Note: the PDK is modified. The flow below ran on ASAP7 with modified .lib files, in which the cells' delays, pin capacitances and power were randomly rescaled. The results are therefore not those of the original ASAP7. The other PDK files (.lef, .gds, wire RC) are unchanged.

==> config.mk <==
export PLATFORM = asap7
export DESIGN_NAME = argo_chan_reduce_flat
export DESIGN_NICKNAME = d
export VERILOG_FILES = /design/src/rtl/argo_pkg.sv /design/src/rtl/argo_chan_reduce_if.sv /design/src/rtl/argo_sync_fifo.sv /design/src/rtl/argo_chan_reduce.sv /design/src/flat_wrapper.sv
export SDC_FILE = /design/constraint.sdc
export NUM_CORES = 1
export LEC_CHECK = 0
export BUFFER_PORTS_ARGS = -buffer_cell BUFx2_ASAP7_75t_R
export CORE_MARGIN = 1
export CORE_UTILIZATION = 30
export CORNER = WC
export CTS_CLUSTER_DIAMETER = 15
export CTS_CLUSTER_SIZE = 8
export DETAILED_ROUTE_END_ITERATION = 8
export PLACE_DENSITY_LB_ADDON = 0.08
export SETUP_SLACK_MARGIN = 2.0
export SYNTH_ARGS = -nofsm -noshare
export SYNTH_HDL_FRONTEND = slang
export SYNTH_SLANG_ARGS = --single-unit
export WC_NLDM_LIB_FILES = /design/modified/asap7sc7p5t_AO_RVT_SS_nldm_211120.lib /design/modified/asap7sc7p5t_INVBUF_RVT_SS_nldm_220122.lib /design/modified/asap7sc7p5t_OA_RVT_SS_nldm_211120.lib /design/modified/asap7sc7p5t_SIMPLE_RVT_SS_nldm_211120.lib /design/modified/asap7sc7p5t_SEQ_RVT_SS_nldm_220123.lib
==> constraint.sdc <==
# times in ps, capacitances in fF
create_clock -name clk -period 1390 [get_ports clk]
set_input_delay 139 -clock clk [delete_from_list [all_inputs] [get_ports clk]]
set_output_delay 139 -clock clk [all_outputs]
set_load 1 [all_outputs]
==> src/rtl/argo_pkg.sv <==
// Shared types and constants for the Argo channel reduce stage.
// State encoding and default widths live here.
package argo_pkg;

  typedef enum logic {
    ACCUM = 1'b0,
    EMIT  = 1'b1
  } state_t;

  localparam int DATA_W_DEF = 32;
  localparam int FCNT_W     = 16;

endpackage

==> src/rtl/argo_chan_reduce_if.sv <==
// Stream-in / sum-out handshake bundle for argo_chan_reduce.
// slave side is the reducer, master side is its environment.
interface argo_chan_reduce_if
  import argo_pkg::*;
#(
  parameter int DATA_W = DATA_W_DEF
);

  logic              ivalid;
  logic [DATA_W-1:0] datain;
  logic              oready;
  logic              ovalid;
  logic [DATA_W-1:0] dataout;
  logic              iready;
  logic [FCNT_W-1:0] frame_cnt;

  modport slave (
    input  ivalid,
    input  datain,
    input  iready,
    output oready,
    output ovalid,
    output dataout,
    output frame_cnt
  );

  modport master (
    output ivalid,
    output datain,
    output iready,
    input  oready,
    input  ovalid,
    input  dataout,
    input  frame_cnt
  );

endinterface

==> src/rtl/argo_sync_fifo.sv <==
// Show-ahead synchronous FIFO; pointers carry one extra wrap bit
// so full and empty are distinguishable without a separate flag.
module argo_sync_fifo #(
  parameter int DATA_W = 32,
  parameter int DEPTH  = 4,
  parameter int AW     = $clog2(DEPTH)
) (
  input  logic              clk,
  input  logic              rst,
  input  logic              push,
  input  logic [DATA_W-1:0] din,
  input  logic              pop,
  output logic [DATA_W-1:0] dout,
  output logic              full,
  output logic              empty,
  output logic [AW:0]       count
);

  localparam logic [AW:0] FULL_C = (AW+1)'(DEPTH);

  logic [DATA_W-1:0] mem [DEPTH];
  logic [AW:0]       wptr;
  logic [AW:0]       rptr;

  always_ff @(posedge clk or negedge rst) begin
    if (!rst) begin
      wptr <= '0;
      rptr <= '0;
    end else begin
      if (push) wptr <= wptr + 1'b1;
      if (pop)  rptr <= rptr + 1'b1;
    end
  end

  always_ff @(posedge clk) begin
    if (push) mem[wptr[AW-1:0]] <= din;
  end

  assign count = wptr - rptr;
  assign full  = (count == FULL_C);
  assign empty = (wptr == rptr);
  assign dout  = mem[rptr[AW-1:0]];

endmodule

==> src/rtl/argo_chan_reduce.sv <==
// Channel consumer: buffers incoming words and reduces each frame
// of FRAME_LEN words to one wrap-around sum on a handshake output.
module argo_chan_reduce
  import argo_pkg::*;
#(
  parameter int DATA_W    = DATA_W_DEF,
  parameter int DEPTH     = 4,
  parameter int FRAME_LEN = 4
) (
  input logic clk,
  input logic rst,
  argo_chan_reduce_if.slave bus
);

  localparam int AW = $clog2(DEPTH);
  localparam int IW = (FRAME_LEN > 1) ? $clog2(FRAME_LEN) : 1;
  localparam logic [AW:0] FULL_C = (AW+1)'(DEPTH);
  localparam logic [IW-1:0] LAST_C = IW'(FRAME_LEN-1);

  state_t            state;
  state_t            nstate;
  logic              run;
  logic [DATA_W-1:0] sum;
  logic [IW-1:0]     items;
  logic              ovalid_q;
  logic [DATA_W-1:0] dataout_q;
  logic [FCNT_W-1:0] fcnt;

  logic              push;
  logic              pop;
  logic              last;
  logic              hs;
  logic [DATA_W-1:0] head;
  logic [DATA_W-1:0] nsum;
  logic              full;
  logic              empty;
  logic [AW:0]       fill;

  // oready is purely registered: never looks at ivalid
  assign bus.oready = run && (fill != FULL_C);
  assign push = bus.ivalid && bus.oready && !full;

  argo_sync_fifo #(
    .DATA_W (DATA_W),
    .DEPTH  (DEPTH)
  ) u_fifo (
    .clk   (clk),
    .rst   (rst),
    .push  (push),
    .din   (bus.datain),
    .pop   (pop),
    .dout  (head),
    .full  (full),
    .empty (empty),
    .count (fill)
  );

  always_ff @(posedge clk or negedge rst) begin
    if (!rst) state <= ACCUM;
    else      state <= nstate;
  end

  always_comb begin
    nstate = state;
    unique case (1'b1)
      state == ACCUM: if (pop && last) nstate = EMIT;
      state == EMIT:  if (bus.iready)  nstate = ACCUM;
      default:        nstate = ACCUM;
    endcase
  end

  always_comb begin
    pop  = (state == ACCUM) && !empty;
    last = (items == LAST_C);
    hs   = (state == EMIT) && bus.iready;
    nsum = sum + head;
  end

  always_ff @(posedge clk or negedge rst) begin
    if (!rst) begin
      run       <= 1'b0;
      sum       <= '0;
      items     <= '0;
      ovalid_q  <= 1'b0;
      dataout_q <= '0;
      fcnt      <= '0;
    end else begin
      run <= 1'b1;
      if (pop) begin
        if (last) begin
          sum       <= '0;
          items     <= '0;
          dataout_q <= nsum;
          ovalid_q  <= 1'b1;
        end else begin
          sum   <= nsum;
          items <= items + 1'b1;
        end
      end
      if (hs) begin
        ovalid_q <= 1'b0;
        fcnt     <= fcnt + 1'b1;
      end
    end
  end

  assign bus.ovalid    = ovalid_q;
  assign bus.dataout   = dataout_q;
  assign bus.frame_cnt = fcnt;

endmodule

==> src/flat_wrapper.sv <==
// flat-port wrapper written by rule: the top's interface ports become plain ports
module argo_chan_reduce_flat import argo_pkg::*;
#(
  parameter int DATA_W    = DATA_W_DEF,
  parameter int DEPTH     = 4,
  parameter int FRAME_LEN = 4
)
  (clk, rst, bus_ivalid, bus_datain, bus_iready, bus_oready, bus_ovalid, bus_dataout, bus_frame_cnt);
  argo_chan_reduce_if #(.DATA_W(DATA_W)) bus_i ();
  input logic clk;
  input logic rst;
  input wire logic [$bits(bus_i.ivalid)-1:0] bus_ivalid;
  input wire logic [$bits(bus_i.datain)-1:0] bus_datain;
  input wire logic [$bits(bus_i.iready)-1:0] bus_iready;
  output wire logic [$bits(bus_i.oready)-1:0] bus_oready;
  output wire logic [$bits(bus_i.ovalid)-1:0] bus_ovalid;
  output wire logic [$bits(bus_i.dataout)-1:0] bus_dataout;
  output wire logic [$bits(bus_i.frame_cnt)-1:0] bus_frame_cnt;
  assign bus_i.ivalid = bus_ivalid;
  assign bus_i.datain = bus_datain;
  assign bus_i.iready = bus_iready;
  assign bus_oready = bus_i.oready;
  assign bus_ovalid = bus_i.ovalid;
  assign bus_dataout = bus_i.dataout;
  assign bus_frame_cnt = bus_i.frame_cnt;
  argo_chan_reduce #(.DATA_W(DATA_W), .DEPTH(DEPTH), .FRAME_LEN(FRAME_LEN)) u_core (.clk(clk), .rst(rst), .bus(bus_i));
endmodule
==> asap7_excerpts/config.mk <==
# Some lines of asap7/config.mk
# The design's config.mk overrides what is set with ?=.
export DONT_USE_CELLS          = *x1p*_ASAP7* *xp*_ASAP7*
export DONT_USE_CELLS          += SDF* ICG*
export MIN_ROUTING_LAYER       ?= M2
export MIN_CLK_ROUTING_LAYER   ?= M4
export MAX_ROUTING_LAYER       ?= M7
==> asap7_excerpts/tech.lef <==
# Some lines of asap7/lef/asap7_tech_1x_201209.lef
LAYER M1
  TYPE ROUTING ;
  DIRECTION VERTICAL ;
  PITCH 0.036 ;
  WIDTH 0.018 ;
END M1
LAYER M2
  TYPE ROUTING ;
  DIRECTION HORIZONTAL ;
  WIDTH 0.018 ;
  PITCH 0.045 0.036 ;
END M2
LAYER M3
  TYPE ROUTING ;
  DIRECTION VERTICAL ;
  PITCH 0.036 ;
  WIDTH 0.018 ;
END M3
LAYER M4
  TYPE ROUTING ;
  DIRECTION HORIZONTAL ;
  PITCH 0.048 ;
  WIDTH 0.024 ;
END M4
LAYER M5
  TYPE ROUTING ;
  DIRECTION VERTICAL ;
  PITCH 0.048 ;
  WIDTH 0.024 ;
END M5
LAYER M6
  TYPE ROUTING ;
  DIRECTION HORIZONTAL ;
  PITCH 0.064 ;
  WIDTH 0.032 ;
END M6
LAYER M7
  TYPE ROUTING ;
  DIRECTION VERTICAL ;
  PITCH 0.064 ;
  WIDTH 0.032 ;
  TYPE ROUTING ;
  DIRECTION VERTICAL ;
END M7
# Some lines of asap7/lef/asap7sc7p5t_28_R_1x_220121a.lef
SITE asap7sc7p5t
  CLASS CORE ;
  SIZE 0.054 BY 0.270 ;
END asap7sc7p5t
==> asap7_excerpts/setRC.tcl <==
# Some lines of asap7/setRC.tcl
# kohm/um and fF/um, for estimates until the routed wires are extracted.
set_layer_rc -layer M2 -resistance 4.62311E-02 -capacitance 1.84542E-01
set_layer_rc -layer M3 -resistance 3.63251E-02 -capacitance 1.53955E-01
set_layer_rc -layer M4 -resistance 2.03083E-02 -capacitance 1.89434E-01
set_layer_rc -layer M5 -resistance 1.93005E-02 -capacitance 1.71593E-01
set_layer_rc -layer M6 -resistance 1.18619E-02 -capacitance 1.76146E-01
set_layer_rc -layer M7 -resistance 1.25311E-02 -capacitance 1.47030E-01
set_wire_rc -signal -resistance 3.23151E-02 -capacitance 1.73323E-01
set_wire_rc -clock -resistance 5.13971E-02 -capacitance 1.44549E-01
==> asap7_excerpts/modified/cells.lib <==
/* Modified .lib (not the original ASAP7 values) */
/* An excerpt, not the whole library; the values are the modified ones that the flow read. Cells:
   for some kinds of gate, the type with the most total area after synthesis of the first run. It
   also covers part of the worst setup path after synthesis of the first run. Delay tables are given
   for some arcs of that path, cut to the rows and columns near its slews and loads. Where several
   tables fit an arc's edges, the slowest sets its delay; tables that set no delay on this path are
   left out. Further tables are examples, with their first few index points only. Units and nominal
   conditions, the same in each file, are given once. Everything else is left out. */
/* /design/modified/asap7sc7p5t_AO_RVT_SS_nldm_211120.lib (modified) */
library (asap7sc7p5t_AO_RVT_SS_nldm_211120) {
  delay_model : table_lookup;
  capacitive_load_unit (1,ff);
  leakage_power_unit : "1pW";
  time_unit : "1ps";
  voltage_unit : "1V";
  nom_voltage : 0.63;
  lu_table_template (delay_template_7x7_x1) {
    variable_1 : input_net_transition;
    variable_2 : total_output_net_capacitance;
  }
  power_lut_template (power_template_7x7_x1) {
    variable_1 : input_transition_time;
    variable_2 : total_output_net_capacitance;
  }
  cell (AO21x1_ASAP7_75t_R) {
    area : 0.08748;
    leakage_power () {
      value : 1547.7;
    }
    pin (Y) {
      direction : output;
      function : "(A1 * A2) + (B)";
      internal_power () {
        related_pin : "B";
        when : "(!A1 * !A2)";
        rise_power (power_template_7x7_x1) {
          index_1 ("5, 10");
          index_2 ("0.72, 1.44, 2.88");
          values ( \
            "0.0767877, 0.0793067, 0.0812318", \
            "0.0745634, 0.0771799, 0.0792869" \
          );
        }
      }
    }
    pin (A1) {
      direction : input;
      capacitance : 0.499071;
      rise_capacitance : 0.499071;
      fall_capacitance : 0.491848;
    }
    pin (A2) {
      direction : input;
      capacitance : 0.512404;
      rise_capacitance : 0.512174;
      fall_capacitance : 0.512404;
    }
    pin (B) {
      direction : input;
      capacitance : 0.513267;
      rise_capacitance : 0.509581;
      fall_capacitance : 0.513267;
    }
  }
  cell (AO31x2_ASAP7_75t_R) {
    area : 0.23328;
    pin (Y) {
      direction : output;
      function : "(A1 * A2 * A3) + (B)";
      timing () {
        related_pin : "A3";
        timing_sense : positive_unate;
        timing_type : combinational;
        cell_rise (delay_template_7x7_x1) {
          index_1 ("20, 40, 80");
          index_2 ("1.44, 2.88");
          values ( \
            "31.6105, 36.9721", \
            "35.0046, 40.4046", \
            "40.6579, 46.1859" \
          );
        }
      }
    }
    pin (A1) {
      direction : input;
      capacitance : 0.994105;
      rise_capacitance : 0.985743;
      fall_capacitance : 0.994105;
    }
    pin (A2) {
      direction : input;
      capacitance : 0.923645;
      rise_capacitance : 0.923645;
      fall_capacitance : 0.92137;
    }
    pin (A3) {
      direction : input;
      capacitance : 0.914596;
      rise_capacitance : 0.914596;
      fall_capacitance : 0.910109;
    }
    pin (B) {
      direction : input;
      capacitance : 0.833443;
      rise_capacitance : 0.833443;
      fall_capacitance : 0.833036;
    }
  }
}
/* /design/modified/asap7sc7p5t_INVBUF_RVT_SS_nldm_220122.lib (modified) */
library (asap7sc7p5t_INVBUF_RVT_SS_nldm_211120) {
  lu_table_template (delay_template_7x7_x1) {
    variable_1 : input_net_transition;
    variable_2 : total_output_net_capacitance;
  }
  cell (BUFx12f_ASAP7_75t_R) {
    area : 0.26244;
    pin (Y) {
      direction : output;
      function : "A";
      timing () {
        related_pin : "A";
        timing_sense : positive_unate;
        timing_type : combinational;
        cell_fall (delay_template_7x7_x1) {
          index_1 ("20, 40, 80, 160");
          index_2 ("5.76, 11.52, 23.04");
          values ( \
            "32.5464, 36.4449, 42.9449", \
            "40.2138, 44.2018, 50.7432", \
            "51.3715, 55.5735, 62.4324", \
            "66.1749, 70.8122, 78.0978" \
          );
        }
      }
    }
    pin (A) {
      direction : input;
      capacitance : 2.58919;
      rise_capacitance : 2.58919;
      fall_capacitance : 2.58804;
    }
  }
  cell (BUFx2_ASAP7_75t_R) {
    area : 0.0729;
    leakage_power () {
      value : 1867.04;
    }
    pin (Y) {
      direction : output;
      function : "A";
    }
    pin (A) {
      direction : input;
      capacitance : 0.602735;
      rise_capacitance : 0.602735;
      fall_capacitance : 0.602586;
    }
  }
  cell (INVx1_ASAP7_75t_R) {
    area : 0.04374;
    leakage_power () {
      value : 1032.45;
    }
    pin (Y) {
      direction : output;
      function : "!A";
      timing () {
        related_pin : "A";
        timing_sense : negative_unate;
        timing_type : combinational;
        cell_rise (delay_template_7x7_x1) {
          index_1 ("5, 10, 20");
          index_2 ("0.72, 1.44, 2.88");
          values ( \
            "5.86226, 8.62775, 14.0884", \
            "6.90625, 9.69081, 15.1577", \
            "8.9739, 11.817, 17.2962" \
          );
        }
      }
    }
    pin (A) {
      direction : input;
      capacitance : 0.526677;
      rise_capacitance : 0.526677;
      fall_capacitance : 0.526082;
    }
  }
}
/* /design/modified/asap7sc7p5t_OA_RVT_SS_nldm_211120.lib (modified) */
library (asap7sc7p5t_OA_RVT_SS_nldm_211120) {
  lu_table_template (delay_template_7x7_x1) {
    variable_1 : input_net_transition;
    variable_2 : total_output_net_capacitance;
  }
  cell (OA21x2_ASAP7_75t_R) {
    area : 0.10206;
    leakage_power () {
      value : 3069.69;
    }
    pin (Y) {
      direction : output;
      function : "(A1 * B) + (A2 * B)";
      timing () {
        related_pin : "A1";
        timing_sense : positive_unate;
        timing_type : combinational;
        cell_rise (delay_template_7x7_x1) {
          index_1 ("20, 40");
          index_2 ("1.44, 2.88");
          values ( \
            "33.0699, 38.5054", \
            "39.2188, 44.6352" \
          );
        }
      }
    }
    pin (A1) {
      direction : input;
      capacitance : 0.456574;
      rise_capacitance : 0.452415;
      fall_capacitance : 0.456574;
    }
    pin (A2) {
      direction : input;
      capacitance : 0.483202;
      rise_capacitance : 0.483202;
      fall_capacitance : 0.482509;
    }
    pin (B) {
      direction : input;
      capacitance : 0.473131;
      rise_capacitance : 0.473131;
      fall_capacitance : 0.467737;
    }
  }
}
/* /design/modified/asap7sc7p5t_SIMPLE_RVT_SS_nldm_211120.lib (modified) */
library (asap7sc7p5t_SIMPLE_RVT_SS_nldm_211120) {
  lu_table_template (delay_template_7x7_x1) {
    variable_1 : input_net_transition;
    variable_2 : total_output_net_capacitance;
  }
  power_lut_template (power_template_7x7_x1) {
    variable_1 : input_transition_time;
    variable_2 : total_output_net_capacitance;
  }
  cell (AND2x2_ASAP7_75t_R) {
    area : 0.08748;
    leakage_power () {
      value : 1987.44;
    }
    pin (Y) {
      direction : output;
      function : "(A * B)";
      timing () {
        related_pin : "B";
        timing_sense : positive_unate;
        timing_type : combinational;
        cell_rise (delay_template_7x7_x1) {
          index_1 ("80, 160");
          index_2 ("1.44, 2.88, 5.76");
          values ( \
            "39.6623, 44.4265, 52.778", \
            "50.0497, 55.0064, 63.2163" \
          );
        }
      }
    }
    pin (A) {
      direction : input;
      capacitance : 0.429596;
      rise_capacitance : 0.429596;
      fall_capacitance : 0.419668;
    }
    pin (B) {
      direction : input;
      capacitance : 0.470772;
      rise_capacitance : 0.470292;
      fall_capacitance : 0.470772;
    }
  }
  cell (FAx1_ASAP7_75t_R) {
    area : 0.20412;
    pin (CON) {
      direction : output;
      function : "(!A * !B) + (!A * !CI) + (!B * !CI)";
      timing () {
        related_pin : "B";
        timing_sense : negative_unate;
        timing_type : combinational;
        when : "(!A * CI)";
        cell_rise (delay_template_7x7_x1) {
          index_1 ("10, 20");
          index_2 ("1.44, 2.88");
          values ( \
            "45.8985, 66.1537", \
            "48.8783, 69.5229" \
          );
        }
      }
    }
    pin (SN) {
      direction : output;
      function : "(A * B * !CI) + (A * !B * CI) + (!A * B * CI) + (!A * !B * !CI)";
    }
    pin (A) {
      direction : input;
      capacitance : 2.03452;
      rise_capacitance : 2.03452;
      fall_capacitance : 2.03053;
    }
    pin (B) {
      direction : input;
      capacitance : 2.22612;
      rise_capacitance : 2.22489;
      fall_capacitance : 2.22612;
    }
    pin (CI) {
      direction : input;
      capacitance : 1.68928;
      rise_capacitance : 1.68371;
      fall_capacitance : 1.68928;
    }
  }
  cell (MAJx2_ASAP7_75t_R) {
    area : 0.13122;
    leakage_power () {
      value : 2609.93;
    }
    pin (Y) {
      direction : output;
      function : "(A * B) + (A * C) + (B * C)";
    }
    pin (A) {
      direction : input;
      capacitance : 0.672615;
      rise_capacitance : 0.672269;
      fall_capacitance : 0.672615;
    }
    pin (B) {
      direction : input;
      capacitance : 1.26594;
      rise_capacitance : 1.25577;
      fall_capacitance : 1.26594;
    }
    pin (C) {
      direction : input;
      capacitance : 1.06797;
      rise_capacitance : 1.06797;
      fall_capacitance : 1.06591;
    }
  }
  cell (NAND2x1_ASAP7_75t_R) {
    area : 0.08748;
    leakage_power () {
      value : 1570.65;
    }
    pin (Y) {
      direction : output;
      function : "(!A) + (!B)";
      timing () {
        related_pin : "A";
        timing_sense : negative_unate;
        timing_type : combinational;
        cell_rise (delay_template_7x7_x1) {
          index_1 ("5, 10");
          index_2 ("0.72, 1.44");
          values ( \
            "14.0395, 18.4912", \
            "15.5816, 20.0715" \
          );
        }
      }
    }
    pin (A) {
      direction : input;
      capacitance : 1.05438;
      rise_capacitance : 1.05438;
      fall_capacitance : 1.01736;
    }
    pin (B) {
      direction : input;
      capacitance : 1.05387;
      rise_capacitance : 1.05376;
      fall_capacitance : 1.05387;
    }
  }
  cell (NOR2x1_ASAP7_75t_R) {
    area : 0.08748;
    leakage_power () {
      value : 1704.19;
    }
    pin (Y) {
      direction : output;
      function : "(!A * !B)";
      timing () {
        related_pin : "A";
        timing_sense : negative_unate;
        timing_type : combinational;
        cell_rise (delay_template_7x7_x1) {
          index_1 ("5, 10, 20");
          index_2 ("0.72, 1.44");
          values ( \
            "10.0402, 13.3883", \
            "11.2153, 14.5882", \
            "13.2496, 16.6477" \
          );
        }
      }
      internal_power () {
        related_pin : "B";
        rise_power (power_template_7x7_x1) {
          index_1 ("5, 10, 20");
          index_2 ("0.72, 1.44, 2.88");
          values ( \
            "0.189807, 0.192569, 0.194086", \
            "0.184718, 0.188031, 0.190803", \
            "0.180612, 0.183308, 0.187446" \
          );
        }
      }
    }
    pin (A) {
      direction : input;
      capacitance : 0.996617;
      rise_capacitance : 0.967878;
      fall_capacitance : 0.996617;
    }
    pin (B) {
      direction : input;
      capacitance : 1.01299;
      rise_capacitance : 1.01299;
      fall_capacitance : 1.01117;
    }
  }
  cell (OR2x2_ASAP7_75t_R) {
    area : 0.08748;
    leakage_power () {
      value : 1949.85;
    }
    pin (Y) {
      direction : output;
      function : "(A) + (B)";
      timing () {
        related_pin : "A";
        timing_sense : positive_unate;
        timing_type : combinational;
        cell_rise (delay_template_7x7_x1) {
          index_1 ("5, 10");
          index_2 ("1.44, 2.88");
          values ( \
            "16.963, 20.4134", \
            "18.1875, 21.6347" \
          );
        }
      }
    }
    pin (A) {
      direction : input;
      capacitance : 0.421;
      rise_capacitance : 0.413532;
      fall_capacitance : 0.421;
    }
    pin (B) {
      direction : input;
      capacitance : 0.433271;
      rise_capacitance : 0.433271;
      fall_capacitance : 0.432375;
    }
  }
  cell (TIEHIx1_ASAP7_75t_R) {
    area : 0.04374;
    leakage_power () {
      value : 1.38808;
    }
    pin (H) {
      direction : output;
      function : "1";
    }
  }
  cell (XNOR2x2_ASAP7_75t_R) {
    area : 0.16038;
    leakage_power () {
      value : 3542.36;
    }
    pin (Y) {
      direction : output;
      function : "(A * B) + (!A * !B)";
      timing () {
        related_pin : "A";
        timing_sense : positive_unate;
        timing_type : combinational;
        when : "B";
        cell_rise (delay_template_7x7_x1) {
          index_1 ("5, 10, 20");
          index_2 ("1.44, 2.88, 5.76");
          values ( \
            "19.9801, 23.6674, 30.0384", \
            "20.8092, 24.4979, 30.8696", \
            "22.4435, 26.1254, 32.499" \
          );
        }
      }
    }
    pin (A) {
      direction : input;
      capacitance : 0.84806;
      rise_capacitance : 0.847294;
      fall_capacitance : 0.84806;
    }
    pin (B) {
      direction : input;
      capacitance : 0.807264;
      rise_capacitance : 0.807264;
      fall_capacitance : 0.727229;
    }
  }
}
/* /design/modified/asap7sc7p5t_SEQ_RVT_SS_nldm_220123.lib (modified) */
library (asap7sc7p5t_SEQ_RVT_SS_nldm_220123) {
  lu_table_template (delay_template_7x7) {
    variable_1 : input_net_transition;
    variable_2 : total_output_net_capacitance;
  }
  power_lut_template (passive_power_template_7x1) {
    variable_1 : input_transition_time;
  }
  cell (DFFASRHQNx1_ASAP7_75t_R) {
    area : 0.37908;
    pin (QN) {
      direction : output;
      function : "IQN";
      timing () {
        related_pin : "CLK";
        timing_sense : non_unate;
        timing_type : rising_edge;
        cell_fall (delay_template_7x7) {
          index_1 ("5, 10");
          index_2 ("5.76, 11.52");
          values ( \
            "126.933, 160.252", \
            "128.812, 162.168" \
          );
        }
      }
    }
    pin (CLK) {
      direction : input;
      capacitance : 0.407943;
      rise_capacitance : 0.407943;
      fall_capacitance : 0.407392;
    }
    pin (D) {
      direction : input;
      capacitance : 0.496142;
      rise_capacitance : 0.496142;
      fall_capacitance : 0.490391;
    }
    pin (RESETN) {
      direction : input;
      capacitance : 0.661783;
      rise_capacitance : 0.661783;
      fall_capacitance : 0.659002;
    }
    pin (SETN) {
      direction : input;
      capacitance : 0.964825;
      rise_capacitance : 0.964825;
      fall_capacitance : 0.964346;
    }
    ff (IQN,IQNN) {
      clear : "!SETN";
      clocked_on : "CLK";
      next_state : "!D";
      preset : "!RESETN";
    }
  }
  cell (DFFHQNx1_ASAP7_75t_R) {
    area : 0.2916;
    leakage_power () {
      value : 4753.84;
    }
    pin (QN) {
      direction : output;
      function : "IQN";
    }
    pin (CLK) {
      direction : input;
      capacitance : 0.41984;
      rise_capacitance : 0.419773;
      fall_capacitance : 0.41984;
      internal_power () {
        when : "(!D * !QN)";
        fall_power (passive_power_template_7x1) {
          index_1 ("5, 10");
          values ( \
            "0.306885, 0.305455" \
          );
        }
      }
    }
    pin (D) {
      direction : input;
      capacitance : 0.493242;
      rise_capacitance : 0.493242;
      fall_capacitance : 0.487538;
    }
    ff (IQN,IQNN) {
      clocked_on : "CLK";
      next_state : "!D";
    }
  }
}
# results with the modified .lib
# After elaboration in Yosys (flattened, before gate mapping)
# Memory sizes are Yosys's and may differ from the RTL's.
# Cells that the tools add are included.
# op_classes
n_bitwise	1
shifts	0
n_mux	10
div_mod_pow	0
n_reduce_logical	12
eq_ne	4
multipliers	0
n_addsub	6
order_cmp	0
# ops
cell	n
$add 32x32->32	1
$mux 32	1
$add 16x1->16 const B	1
$mux 1	7
$add 3x1->3 const B	2
$logic_and 1x1->1	6
$reduce_and 2->1	2
$reduce_bool 2->1	2
$eq 3x3->1	1
$eq 3x3->1 const B	1
$ne 3x3->1 const B	1
$sub 3x3->3	1
$add 2x1->2 const B	1
$eq 2x2->1 const B	1
$logic_not 1->1	2
$mux 2	1
$pmux 1 s2	1
$not 1->1	1
# totals
out_inout_bits	50
latchBits	0
in_bits	36
mem_bits_rw	128
mem_bits_ro	0
word_cells	43
regBits	91
mem_count	1
# mem_list
name	words	width	rd	rd_clocked_by_memory_dff	write_ports	line	text
u_core.u_fifo.mem	4	32	1	0	1	argo_sync_fifo.sv:21	logic [DATA_W-1:0] mem [DEPTH];

# Logic depth before layout (Yosys ltp)
# Gate-level depths: netlist of the first run.
# depth
depth_word	7
depth_mapped	16
depth_no_buf	13

# Cells and area by module
# From an unflattened synthesis of the first run, not the netlist that was laid out.
# unflattened
hier_cells	1448
area_unflattened_um2	188.126
# by_module_without_submodules
mod	cells_per_inst	area_each_um2	instances	seq_area_each_um2
argo_chan_reduce	708	94.624	1	32.222
argo_sync_fifo	740	93.502	1	39.599

# Worst setup path after synthesis of the first run
# No wires, ideal clock.
# synth_timing
path_kind	reg-to-reg
startpoint	register u_core.u_fifo.rptr[1]
endpoint	register u_core.sum[28]
slack_ps	654.8
t_arrival_ps	701.0
setup_time_ps	34.2
stages_incl_launch_ff	17
n_path_buf	3
synth_period_minus_slack_ps	735.2
required_ps	1355.8
cell_sequence	DFFASRHQNx1 BUFx12f BUFx12f AND2x2 AO211x2 AND2x2 FAx1 AND2x2 AO221x1 AO31x2 AND4x1 OA21x2 AO211x2 AND4x1 OR2x2 OR2x2 BUFx2
# synth_between
elab_chain_len	3
elab_cells_between_ends	6
classes_between	add/sub (1); eq/ne (1); mux (1); reduce/logical (2); memory (1)
# synth_rtl
item	line	text
from (decl)	argo_sync_fifo.sv:23	logic [AW:0] rptr;
from (signal assigned)	argo_sync_fifo.sv:31	if (pop) rptr <= rptr + 1'b1;
$mem_v2 4x32 or $eq 3x3->1 (tied branches)	--	
$add 32x32->32 or $logic_not 1->1 (tied branches)	argo_chan_reduce.sv:76, argo_chan_reduce.sv:73	
$mux 32 or $logic_and 1x1->1 (tied branches)	argo_chan_reduce.sv:90, argo_chan_reduce.sv:73	
to (signal assigned)	argo_chan_reduce.sv:96	sum <= nsum;
to (decl)	argo_chan_reduce.sv:23	logic [DATA_W-1:0] sum;
# Parallel ways exist; a longest one is shown, timed or not.
# A chain may end at the register's enable or synchronous reset.

# Final worst setup path of the first run
# layout_timing
startpoint	register u_core.u_fifo.rptr[1]
endpoint	register u_core.dataout_q[27] (netlist: u_core.bus.dataout[27])
# layout_between
elab_chain_len	4
elab_cells_between_ends	6
classes_between	add/sub (1); eq/ne (1); reduce/logical (3); memory (1)
# layout_rtl
item	line	text
branches (longest 4 deep; another with $mem_v2 4x32)	--	
to (signal assigned)	argo_chan_reduce.sv:93	dataout_q <= nsum;
to (decl)	argo_chan_reduce.sv:26	logic [DATA_W-1:0] dataout_q;
# Parallel ways; which one is timed is not known.

# Cells and area after synthesis of the first run, for the excerpt's cell types
# synth_cell_usage
cell	n	total_area_um2
DFFHQNx1	128	37.325
DFFASRHQNx1	91	34.496
AO21x1	178	15.571
NOR2x1	153	13.384
XNOR2x2	53	8.500
NAND2x1	88	7.698
INVx1	136	5.949
OA21x2	57	5.817
AND2x2	56	4.899
OR2x2	38	3.324
BUFx2	41	2.989
MAJx2	18	2.362
AO31x2	8	1.866
BUFx12f	4	1.050
FAx1	1	0.204
TIEHIx1	1	0.044
types not in the excerpt (29)	303	38.098
all cells	1354	183.577

# Slew, load and delay along the worst setup path after synthesis of the first run
# No wires, ideal clock.
# synth_path_start
path_kind	reg-to-reg
launch_clock_arrival_ps	0.0
# synth_path_arcs
cell	pins	edge_in_out	in_slew_ps	output_load_fF	cell_delay_ps
DFFASRHQNx1	CLK to QN	rise to fall	0.0	6.35	128.5
BUFx12f	A to Y	fall to fall	94.2	15.78	60.8
BUFx12f	A to Y	fall to fall	27.9	5.09	35.1
AND2x2	B to Y	fall to fall	14.0	0.74	24.0
AO211x2	B to Y	fall to fall	10.3	1.39	34.4
AND2x2	A to Y	fall to fall	15.5	2.23	29.4
FAx1	B to CON	fall to rise	15.8	2.28	59.5
AND2x2	B to Y	rise to rise	109.9	0.39	40.0
AO221x1	A2 to Y	rise to rise	12.5	0.91	38.1
AO31x2	A3 to Y	rise to rise	22.4	2.20	34.9
AND4x1	B to Y	rise to rise	23.7	1.42	42.5
OA21x2	A1 to Y	rise to rise	27.4	1.22	34.5
AO211x2	A1 to Y	rise to rise	16.8	3.07	45.7
AND4x1	C to Y	rise to rise	29.7	0.43	37.1
OR2x2	B to Y	rise to rise	16.0	0.41	16.4
OR2x2	A to Y	rise to rise	6.8	0.60	15.4
BUFx2	A to Y	rise to rise	7.6	0.50	24.5
# synth_path_end
t_arrival_ps	701.0
required_ps	1355.8
slack_ps	654.8

# results with the modified .lib
==> results of run 1 <==
## flip-flops by register name, summed over array words and instances, names as in the netlist
signal and cells:
u_core.bus.dataout 32, u_core.bus.frame_cnt 16, u_core.bus.ovalid 1, u_core.items 2, u_core.run 1, u_core.state 1
u_core.sum 32, u_core.u_fifo.mem 128, u_core.u_fifo.rptr 3, u_core.u_fifo.wptr 3
## metal layers
metal | vias up | GRT usage (%) | share of wire, %
M7 | - | 0 | 0
M6 | 0 | 0 | 0
M5 | 0 | 1.43 | 2.2
M4 | 87 | 1.28 | 5.0
M3 | 404 | 13.6 | 44
M2 | 6970 | 19.8 | 48
M1 | 4841 | - | -
## cell usage after synthesis, types with 3 or more instances
library cell               n  area, um^2
XOR2x2_ASAP7_75t_R        11        1.76
NAND3x1_ASAP7_75t_R        5       0.802
INVx1_ASAP7_75t_R        136        5.95
NAND2x1_ASAP7_75t_R       88        7.70
OAI22x1_ASAP7_75t_R       17        2.48
BUFx2_ASAP7_75t_R         41        2.99
AO21x1_ASAP7_75t_R       178        15.6
AO22x2_ASAP7_75t_R         3       0.437
NOR3x1_ASAP7_75t_R         6       0.962
OR3x1_ASAP7_75t_R         34        2.97
OR2x2_ASAP7_75t_R         38        3.32
OAI21x1_ASAP7_75t_R       23        2.68
BUFx3_ASAP7_75t_R         17        1.49
AO22x1_ASAP7_75t_R        11        1.44
AOI21x1_ASAP7_75t_R       18        2.10
AO221x1_ASAP7_75t_R       10        1.46
OA211x2_ASAP7_75t_R       47        5.48
AND3x1_ASAP7_75t_R        32        2.80
AND4x1_ASAP7_75t_R        11        1.12
DFFASRHQNx1_ASAP7_75t_R   91        34.5
OR4x1_ASAP7_75t_R          4       0.408
BUFx12f_ASAP7_75t_R        4        1.05
OA21x2_ASAP7_75t_R        57        5.82
OA22x2_ASAP7_75t_R         3       0.437
AO32x1_ASAP7_75t_R         3       0.350
MAJx2_ASAP7_75t_R         18        2.36
AO31x2_ASAP7_75t_R         8        1.87
AOI211x1_ASAP7_75t_R       7        1.22
AOI22x1_ASAP7_75t_R        9        1.31
AND2x2_ASAP7_75t_R        56        4.90
AO211x2_ASAP7_75t_R       19        4.43
DFFHQNx1_ASAP7_75t_R     128        37.3
NOR2x1_ASAP7_75t_R       153        13.4
XNOR2x2_ASAP7_75t_R       53        8.50
## logic make-up (layout without fill, tap and decap cells)
group | after synthesis | after routing | share of synthesized area [%]
xor+xnor | 66 | 66 | 5.78
compound gates | 417 | 417 | 26.1
simple gates | 429 | 429 | 21.0
flops | 219 | 219 | 39.1
fa+ha+maj | 19 | 19 | 1.40
other cells | 1 | 92 | 0.0238
buf+inv | 203 | 312 | 6.58
## final cells by class
cell class	instances	area [um^2]	area share [%]
multi-input combinational	931	99.6	48.2
sequential	219	71.8	34.7
clock buffer	31	9.51	4.60
timing repair buffer	122	9.16	4.43
inverter	137	6.04	2.92
tap	182	5.31	2.57
tie	92	4.02	1.95
clock inverter	22	1.31	0.635
## stage by stage
step / hold WS, ps / std cells / cell area [um^2]
after floorplan: 77.6 / 1445 / 188
after global placement: 82.0 / 1659 / 194
after detailed placement: 83.1 / 1659 / 194
after CTS: 0.172 / 1731 / 206
after global routing: 0.818 / 1736 / 207
final: 7.62 / 1736 / 207
## critical path: stages (launching register included)
cell and delay (ps):
DFFASRHQNx1_ASAP7_75t_R 147, BUFx5_ASAP7_75t_R 132, BUFx3_ASAP7_75t_R 151, NAND2x1_ASAP7_75t_R 25, OA211x2_ASAP7_75t_R 66, OA21x2_ASAP7_75t_R 43
OA21x2_ASAP7_75t_R 42, MAJx2_ASAP7_75t_R 47, OA21x2_ASAP7_75t_R 38, AO21x1_ASAP7_75t_R 31, AOI211x1_ASAP7_75t_R 42, XNOR2x2_ASAP7_75t_R 31
OA21x2_ASAP7_75t_R 26
## final timing paths
| path | from | endpoint | slack, ps | cells after the start |
|---|---|---|---|---|
| min in group clk | bus_datain[13] | u_core.u_fifo.mem[0][13] | 9 | 2 |
| hold reg to reg | u_core.bus.ovalid | u_core.bus.ovalid | 82 | 1 |
| max in group asynchronous | rst | u_core.sum[28] | 1147 | 2 |
| hold / removal | rst | u_core.items[1] | 8 | 1 |
| setup reg to reg | u_core.u_fifo.rptr[1] | u_core.bus.dataout[27] | 467 | 12 |
| setup / recovery | u_core.u_fifo.rptr[1] | u_core.bus.dataout[27] | 467 | 12 |
## repair_timing
item,in CTS,in global routing
setup endpoints to repair,0,0
setup buffers,0,0
hold buffers,19,5
endpoints found under the hold margin,63,11
==> summary by stage, run 1 <==
Layout
The library cell used most frequently in the layout, excluding fill and tap cells, is AO21x1_ASAP7_75t_R. The share of the core filled with cells in the final layout is 34.1%. The area growth from synthesis to layout is 12.6%. The top cell types in the final layout, fill and taps aside, are AO21x1_ASAP7_75t_R, INVx1_ASAP7_75t_R, NOR2x1_ASAP7_75t_R. The number of diodes is 0. The filler cell count is 2,988. At the end of the flow, the number of nets in the layout was roughly 1,600.

The fraction of final layout cells sized beyond drive strength 1 is 30.4%.

Detailed routing
Wires add up to about 4400 um. The number of vias after detailed routing is ~12,000. Summed over all nets, wire length on M3 after detailed routing comes to 1960 um. After the first detailed-routing iteration, the DRC count stood at 287. The post-route DRC violation count is 0. The sum of M4 wire segment lengths after detailed routing is 222 um.

Dividing the detail-routed via count by the number of cells gives 7.09. In the final routing, the length of wire on M2 measures 2150 um. The per-cell routed wire length is 2.55 um. The first detailed-routing pass took 4 iterations. The post-detailed-route count of antenna-violating nets is 0.

Global routing
The total grt overflow is 0. The largest net degree at the start of global routing is 60. The number of global-route vias before repair is 10,900. In the global route stage, overall resource usage came out at 7.38%. The global-route wire length before repair is ~6500 um.

Yosys
The synthesized netlist occupies a cell area of 184 um^2. The synthesized area per cell is 0.136 um^2. The async set-reset flop share out of synthesis is 41.6%. The sequential element share of the synthesized area is 39.1%. Synthesis inferred around 220 register bits. The number of cells produced by synthesis is 1,354. The synthesis warning total is 1. The most used flip-flop cell after synthesis is DFFHQNx1_ASAP7_75t_R. Synthesis instantiated between 40 and 50 different standard cells from the library.

Status
The run finished with clean final reports.

Placed design
OpenSTA, run right after detailed placement, puts the worst setup slack at 480 ps. Detailed placement finished with a half-perimeter wire length of 3180 um. The congestion estimate from routability-driven global placement came to 0.572. The count of input and output buffers is 85.

Floorplanning
The floorplan die area is 715 um^2. Row generation in the floorplan step produced between 90 and 100 rows. Once the floorplan was initialized, standard cells occupied 30.3% of the core. In this run the standard cell core region covers 606 um^2. The die is around 27 um tall.

The die boundary width is 26.7 um. Pin placement for this block handled 86 I/O pins.

STA
The actual transition at the worst max-transition pin is around 240 ps. The clock tree skew after final layout is approximately 21 ps. The count of pins over their slew limit is 0. Derived from the worst setup path, the maximum achievable clock frequency is 1080 MHz. The count of final hold-check violations is 0. The portion of the clock cycle consumed by the worst path in the final layout is 66.4%. Headroom to the max-slew limit came out at 25.5%. The final critical path time including I/O delays and setup is 923 ps. Setup violations remaining at the end of the flow were counted as 0. The worst setup slack after layout is 467 ps. Setup repair after global routing left no endpoint under its margin. In the final timing run, aggregate negative setup slack is 0 ps.

Clock tree
The CTS root buffer is BUFx8_ASAP7_75t_R. The later pin in the worst-skew pair is clocked with a latency of 176 ps. TritonCTS built the clock tree. Clock-pin slew was measured on the worst setup and hold paths at 20 ps. The worst-case clock buffer depth is 3. The number of CTS-inserted buffers is 31. The number of levels in the clock H-tree is 1. For this design, the sink count on the clock tree is 219. The number of gates resized after cts is 0.

Worst setup path
The kind of launch point of the worst setup path is a flop. For the worst setup path, the data required time is 1519 ps. The largest fanout on the critical path is 59. For the worst setup path, the data arrival time is roughly 1100 ps. The worst setup path is of the reg2reg kind.

STA classifies the critical path endpoint as a flop.

Job
The max capacitance violation total is 0.

Hold path
The class of the tightest hold or removal check is in2async.
Power of run 1 is not shown: default switching activity piles up to over one toggle a cycle in this logic, so the estimate is an artifact.
==> run 2: changes to the inputs <==
==> constraint.sdc (replaced) <==
# times in ps, capacitances in fF
create_clock -name clk -period 830 [get_ports clk]
set_input_delay 83 -clock clk [delete_from_list [all_inputs] [get_ports clk]]
set_output_delay 83 -clock clk [all_outputs]
set_load 1 [all_outputs]
# results with the modified .lib
==> summary by stage, run 2 (synthesis gave the netlist of run 1 again) <==
Global routing
The M2 usage is 19.2% (-0.58 points). The number of global-route vias before repair is 11,500 (+5.4%). The largest net degree at the start of global routing came to 72 (+20%). The total grt overflow is 0 (unchanged). The routing usage on M4 is 1.21% (-0.076 points). The global-route track usage on M3 came to 13.2% (-0.42 points). The routing layer with the top usage in global route is M2. The global-route wire length before repair is 6450 um (-1.0%). The total global-route track usage is 7.16% (-0.22 points).

Layout
The number of diodes was 0 (unchanged). The most common library cell in the layout ignoring fill and taps is BUFx2_ASAP7_75t_R. The total number of nets in the final design came to 1,663 (+5.9%). Leaving out fill and tap cells, the most frequent cells in the layout are BUFx2_ASAP7_75t_R, AO21x1_ASAP7_75t_R, INVx1_ASAP7_75t_R. The flip-flop count of the largest register, all copies and words added is 128 (unchanged). The fraction of final layout cells sized beyond drive strength 1 was 34.3% (+3.9 points). The area growth from synthesis to layout is 16.6%.

Floorplanning
The floorplan die area is 715 um^2 (unchanged). The die boundary width is 26.7 um (unchanged). The number of I/O pins is 86 (unchanged). The initial core utilization is 30.3% (unchanged). The area of the placeable core is 606 um^2 (unchanged). The die span in y is 26.7 um (unchanged).

The floorplan row count is 91 (unchanged).

STA
The total negative slack is 0 ps (unchanged). The count of final hold-check violations is 0 (unchanged). The actual transition at the worst max-transition pin is 267 ps (+28.9 ps). The clock tree skew after final layout is 24.5 ps (+3.63 ps). Setup repair after global routing left no endpoint under its margin.

The count of pins over their slew limit was 0 (unchanged). The portion of the clock cycle consumed by the worst path in the final layout was 92.4% (+26 points). The final critical path time including I/O delays and setup is 767 ps (-156 ps). The total setup violations reported at the end of the flow was 0 (unchanged). The fmax was 1300 MHz (+20%). The worst max-slew margin expressed relative to the limit is 16.5% (-9.0 points).

Worst setup path
The maximum cell stage delay along the critical path is 144 ps (-7 ps). STA classifies the critical path endpoint as a flop. The worst-path cell with the longest stage delay is DFFASRHQNx1_ASAP7_75t_R. The required time of the critical path is 958 ps (-561 ps).

The critical path data arrival time was 895 ps (-156 ps). The family with the most delay on the worst path is compound AO/OA/AOI/OAI gates. The signal on the critical path passes through BUFx5 > AND2x2 > AO211x2 > AO21x1 > AO22x1 > OR5x1 > AO21x2 > NAND2x1 > AOI211x1 > XNOR2x2 > OA21x2.

The largest fanout on the critical path is 71 (+20%). The total buffers and inverters traversed by the critical path is 1 (-1). The kind of launch point of the worst setup path is a flop. The category of the critical setup timing path is reg2reg.

Clock tree
The number of levels in the clock H-tree is 1 (unchanged). The number of clock sinks is 219 (unchanged). The clock latency on the worst-skew pair is 179 ps (+3 ps). The CTS root buffer is BUFx8_ASAP7_75t_R. TritonCTS built the clock tree.

The number of CTS-inserted buffers is 31 (unchanged). The clock-pin slew on the worst setup and hold paths is 20 ps (about the same). The worst-case clock buffer depth was 3 (unchanged). The number of gates resized after cts came to 0 (unchanged).

Detailed routing
The post-detailed-route count of antenna-violating nets was 0 (unchanged). The number of design-rule violations left by the first detailed-router iteration is 260 (-9.4%). The number of vias after detailed routing is 12,400 (+1.1%). The post-route DRC violation count is 0 (unchanged). The routed via count divided by cell count is 6.81 (-3.9%). The first-pass detailed-route iteration total is 4 (unchanged). The sum of routed wire length over all layers is 4270 um (-3.5%). The per-cell routed wire length came to 2.34 um (-8.3%).

Status
The run finished with clean final reports.

Hold path
In this run the worst hold path is classified as in2reg.

Placed design
The last weighted congestion value of the routability-driven placer is 0.566 (-0.96%). The half-perimeter wire length of the detailed placement result is 3110 um (-2.4%). The count of input and output buffers is 85 (unchanged).

Job
The max capacitance violation total is 0 (unchanged).
==> run 2: cell count changes in the layout (fill, tap and decap cells not counted) <==
cell / before / now
BUFx5_ASAP7_75t_R: 4 / 3
BUFx6f_ASAP7_75t_R: 0 / 5
BUFx10_ASAP7_75t_R: 0 / 1
BUFx2_ASAP7_75t_R: 113 / 202
INVx1_ASAP7_75t_R: 156 / 154
BUFx3_ASAP7_75t_R: 4 / 2
CKINVDCx20_ASAP7_75t_R: 0 / 1
CKINVDCx10_ASAP7_75t_R: 1 / 0
==> run 2: layer usage <==
layer | routed length [um] | up-vias
M1 | - | 5023
M2 | 2100 | 6965
M3 | 1870 | 369
M4 | 207 | 84
M5 | 95 | 0
M6 | 0 | 0
M7 | 0 | -
==> run 2: stage by stage <==
| stage | instance area, um^2 | utilization (%) | setup slack (ps) | std cells | hold slack (ps) |
|---|---|---|---|---|---|
| global route | 214 | 35.3 | 40.3 | 1826 | 1.22 |
| finish | 214 | 35.3 | 63.1 | 1826 | 9.13 |
| detailed placement | 195 | 32.2 | 80.2 | 1667 | 80.3 |
| floorplan | 188 | - | 94.8 | 1445 | 54.2 |
| global placement | 195 | 32.2 | 79.7 | 1667 | 80.9 |
| CTS | 214 | 35.3 | 64.1 | 1825 | 0.410 |
==> run 2: cell type report <==
type / count / area, um^2
clock buffers: 31 / 9.51
clock inverters: 20 / 1.43
fillers: 2959 / 392
inverters: 137 / 6.04
multi-input cells: 931 / 99.6
flip-flops and latches: 219 / 71.8
well taps: 182 / 5.31
tie cells: 92 / 4.02
repair buffers: 214 / 16.3
==> run 2: worst paths after layout <==
path,from,end,slack [ps],cells past startpoint
min in group asynchronous,rst,u_core.bus.frame_cnt[15],19,4
max in group asynchronous,rst,u_core.sum[7],722,4
worst min-delay path,bus_datain[15],u_core.u_fifo.mem[3][15],9,4
worst max register to register,u_core.u_fifo.rptr[1],u_core.bus.dataout[27],63,11
worst max-delay path,u_core.u_fifo.rptr[1],u_core.bus.dataout[27],63,11
worst min register to register,u_core.bus.ovalid,u_core.bus.ovalid,82,1
==> run 2: timing repair <==
item                      CTS  global route
hold buffers              107             1
setup buffers               0             0
hold endpoints to repair  162             3
==> run 2: worst register-to-register path, stage by stage, from the launching register on <==
cell	delay (ps)
DFFASRHQNx1_ASAP7_75t_R	144
BUFx5_ASAP7_75t_R	116
AND2x2_ASAP7_75t_R	109
AO211x2_ASAP7_75t_R	45
AO21x1_ASAP7_75t_R	45
AO22x1_ASAP7_75t_R	41
OR5x1_ASAP7_75t_R	49
AO21x2_ASAP7_75t_R	45
NAND2x1_ASAP7_75t_R	26
AOI211x1_ASAP7_75t_R	41
XNOR2x2_ASAP7_75t_R	34
OA21x2_ASAP7_75t_R	26
Power of run 2 is left out for the same reason.
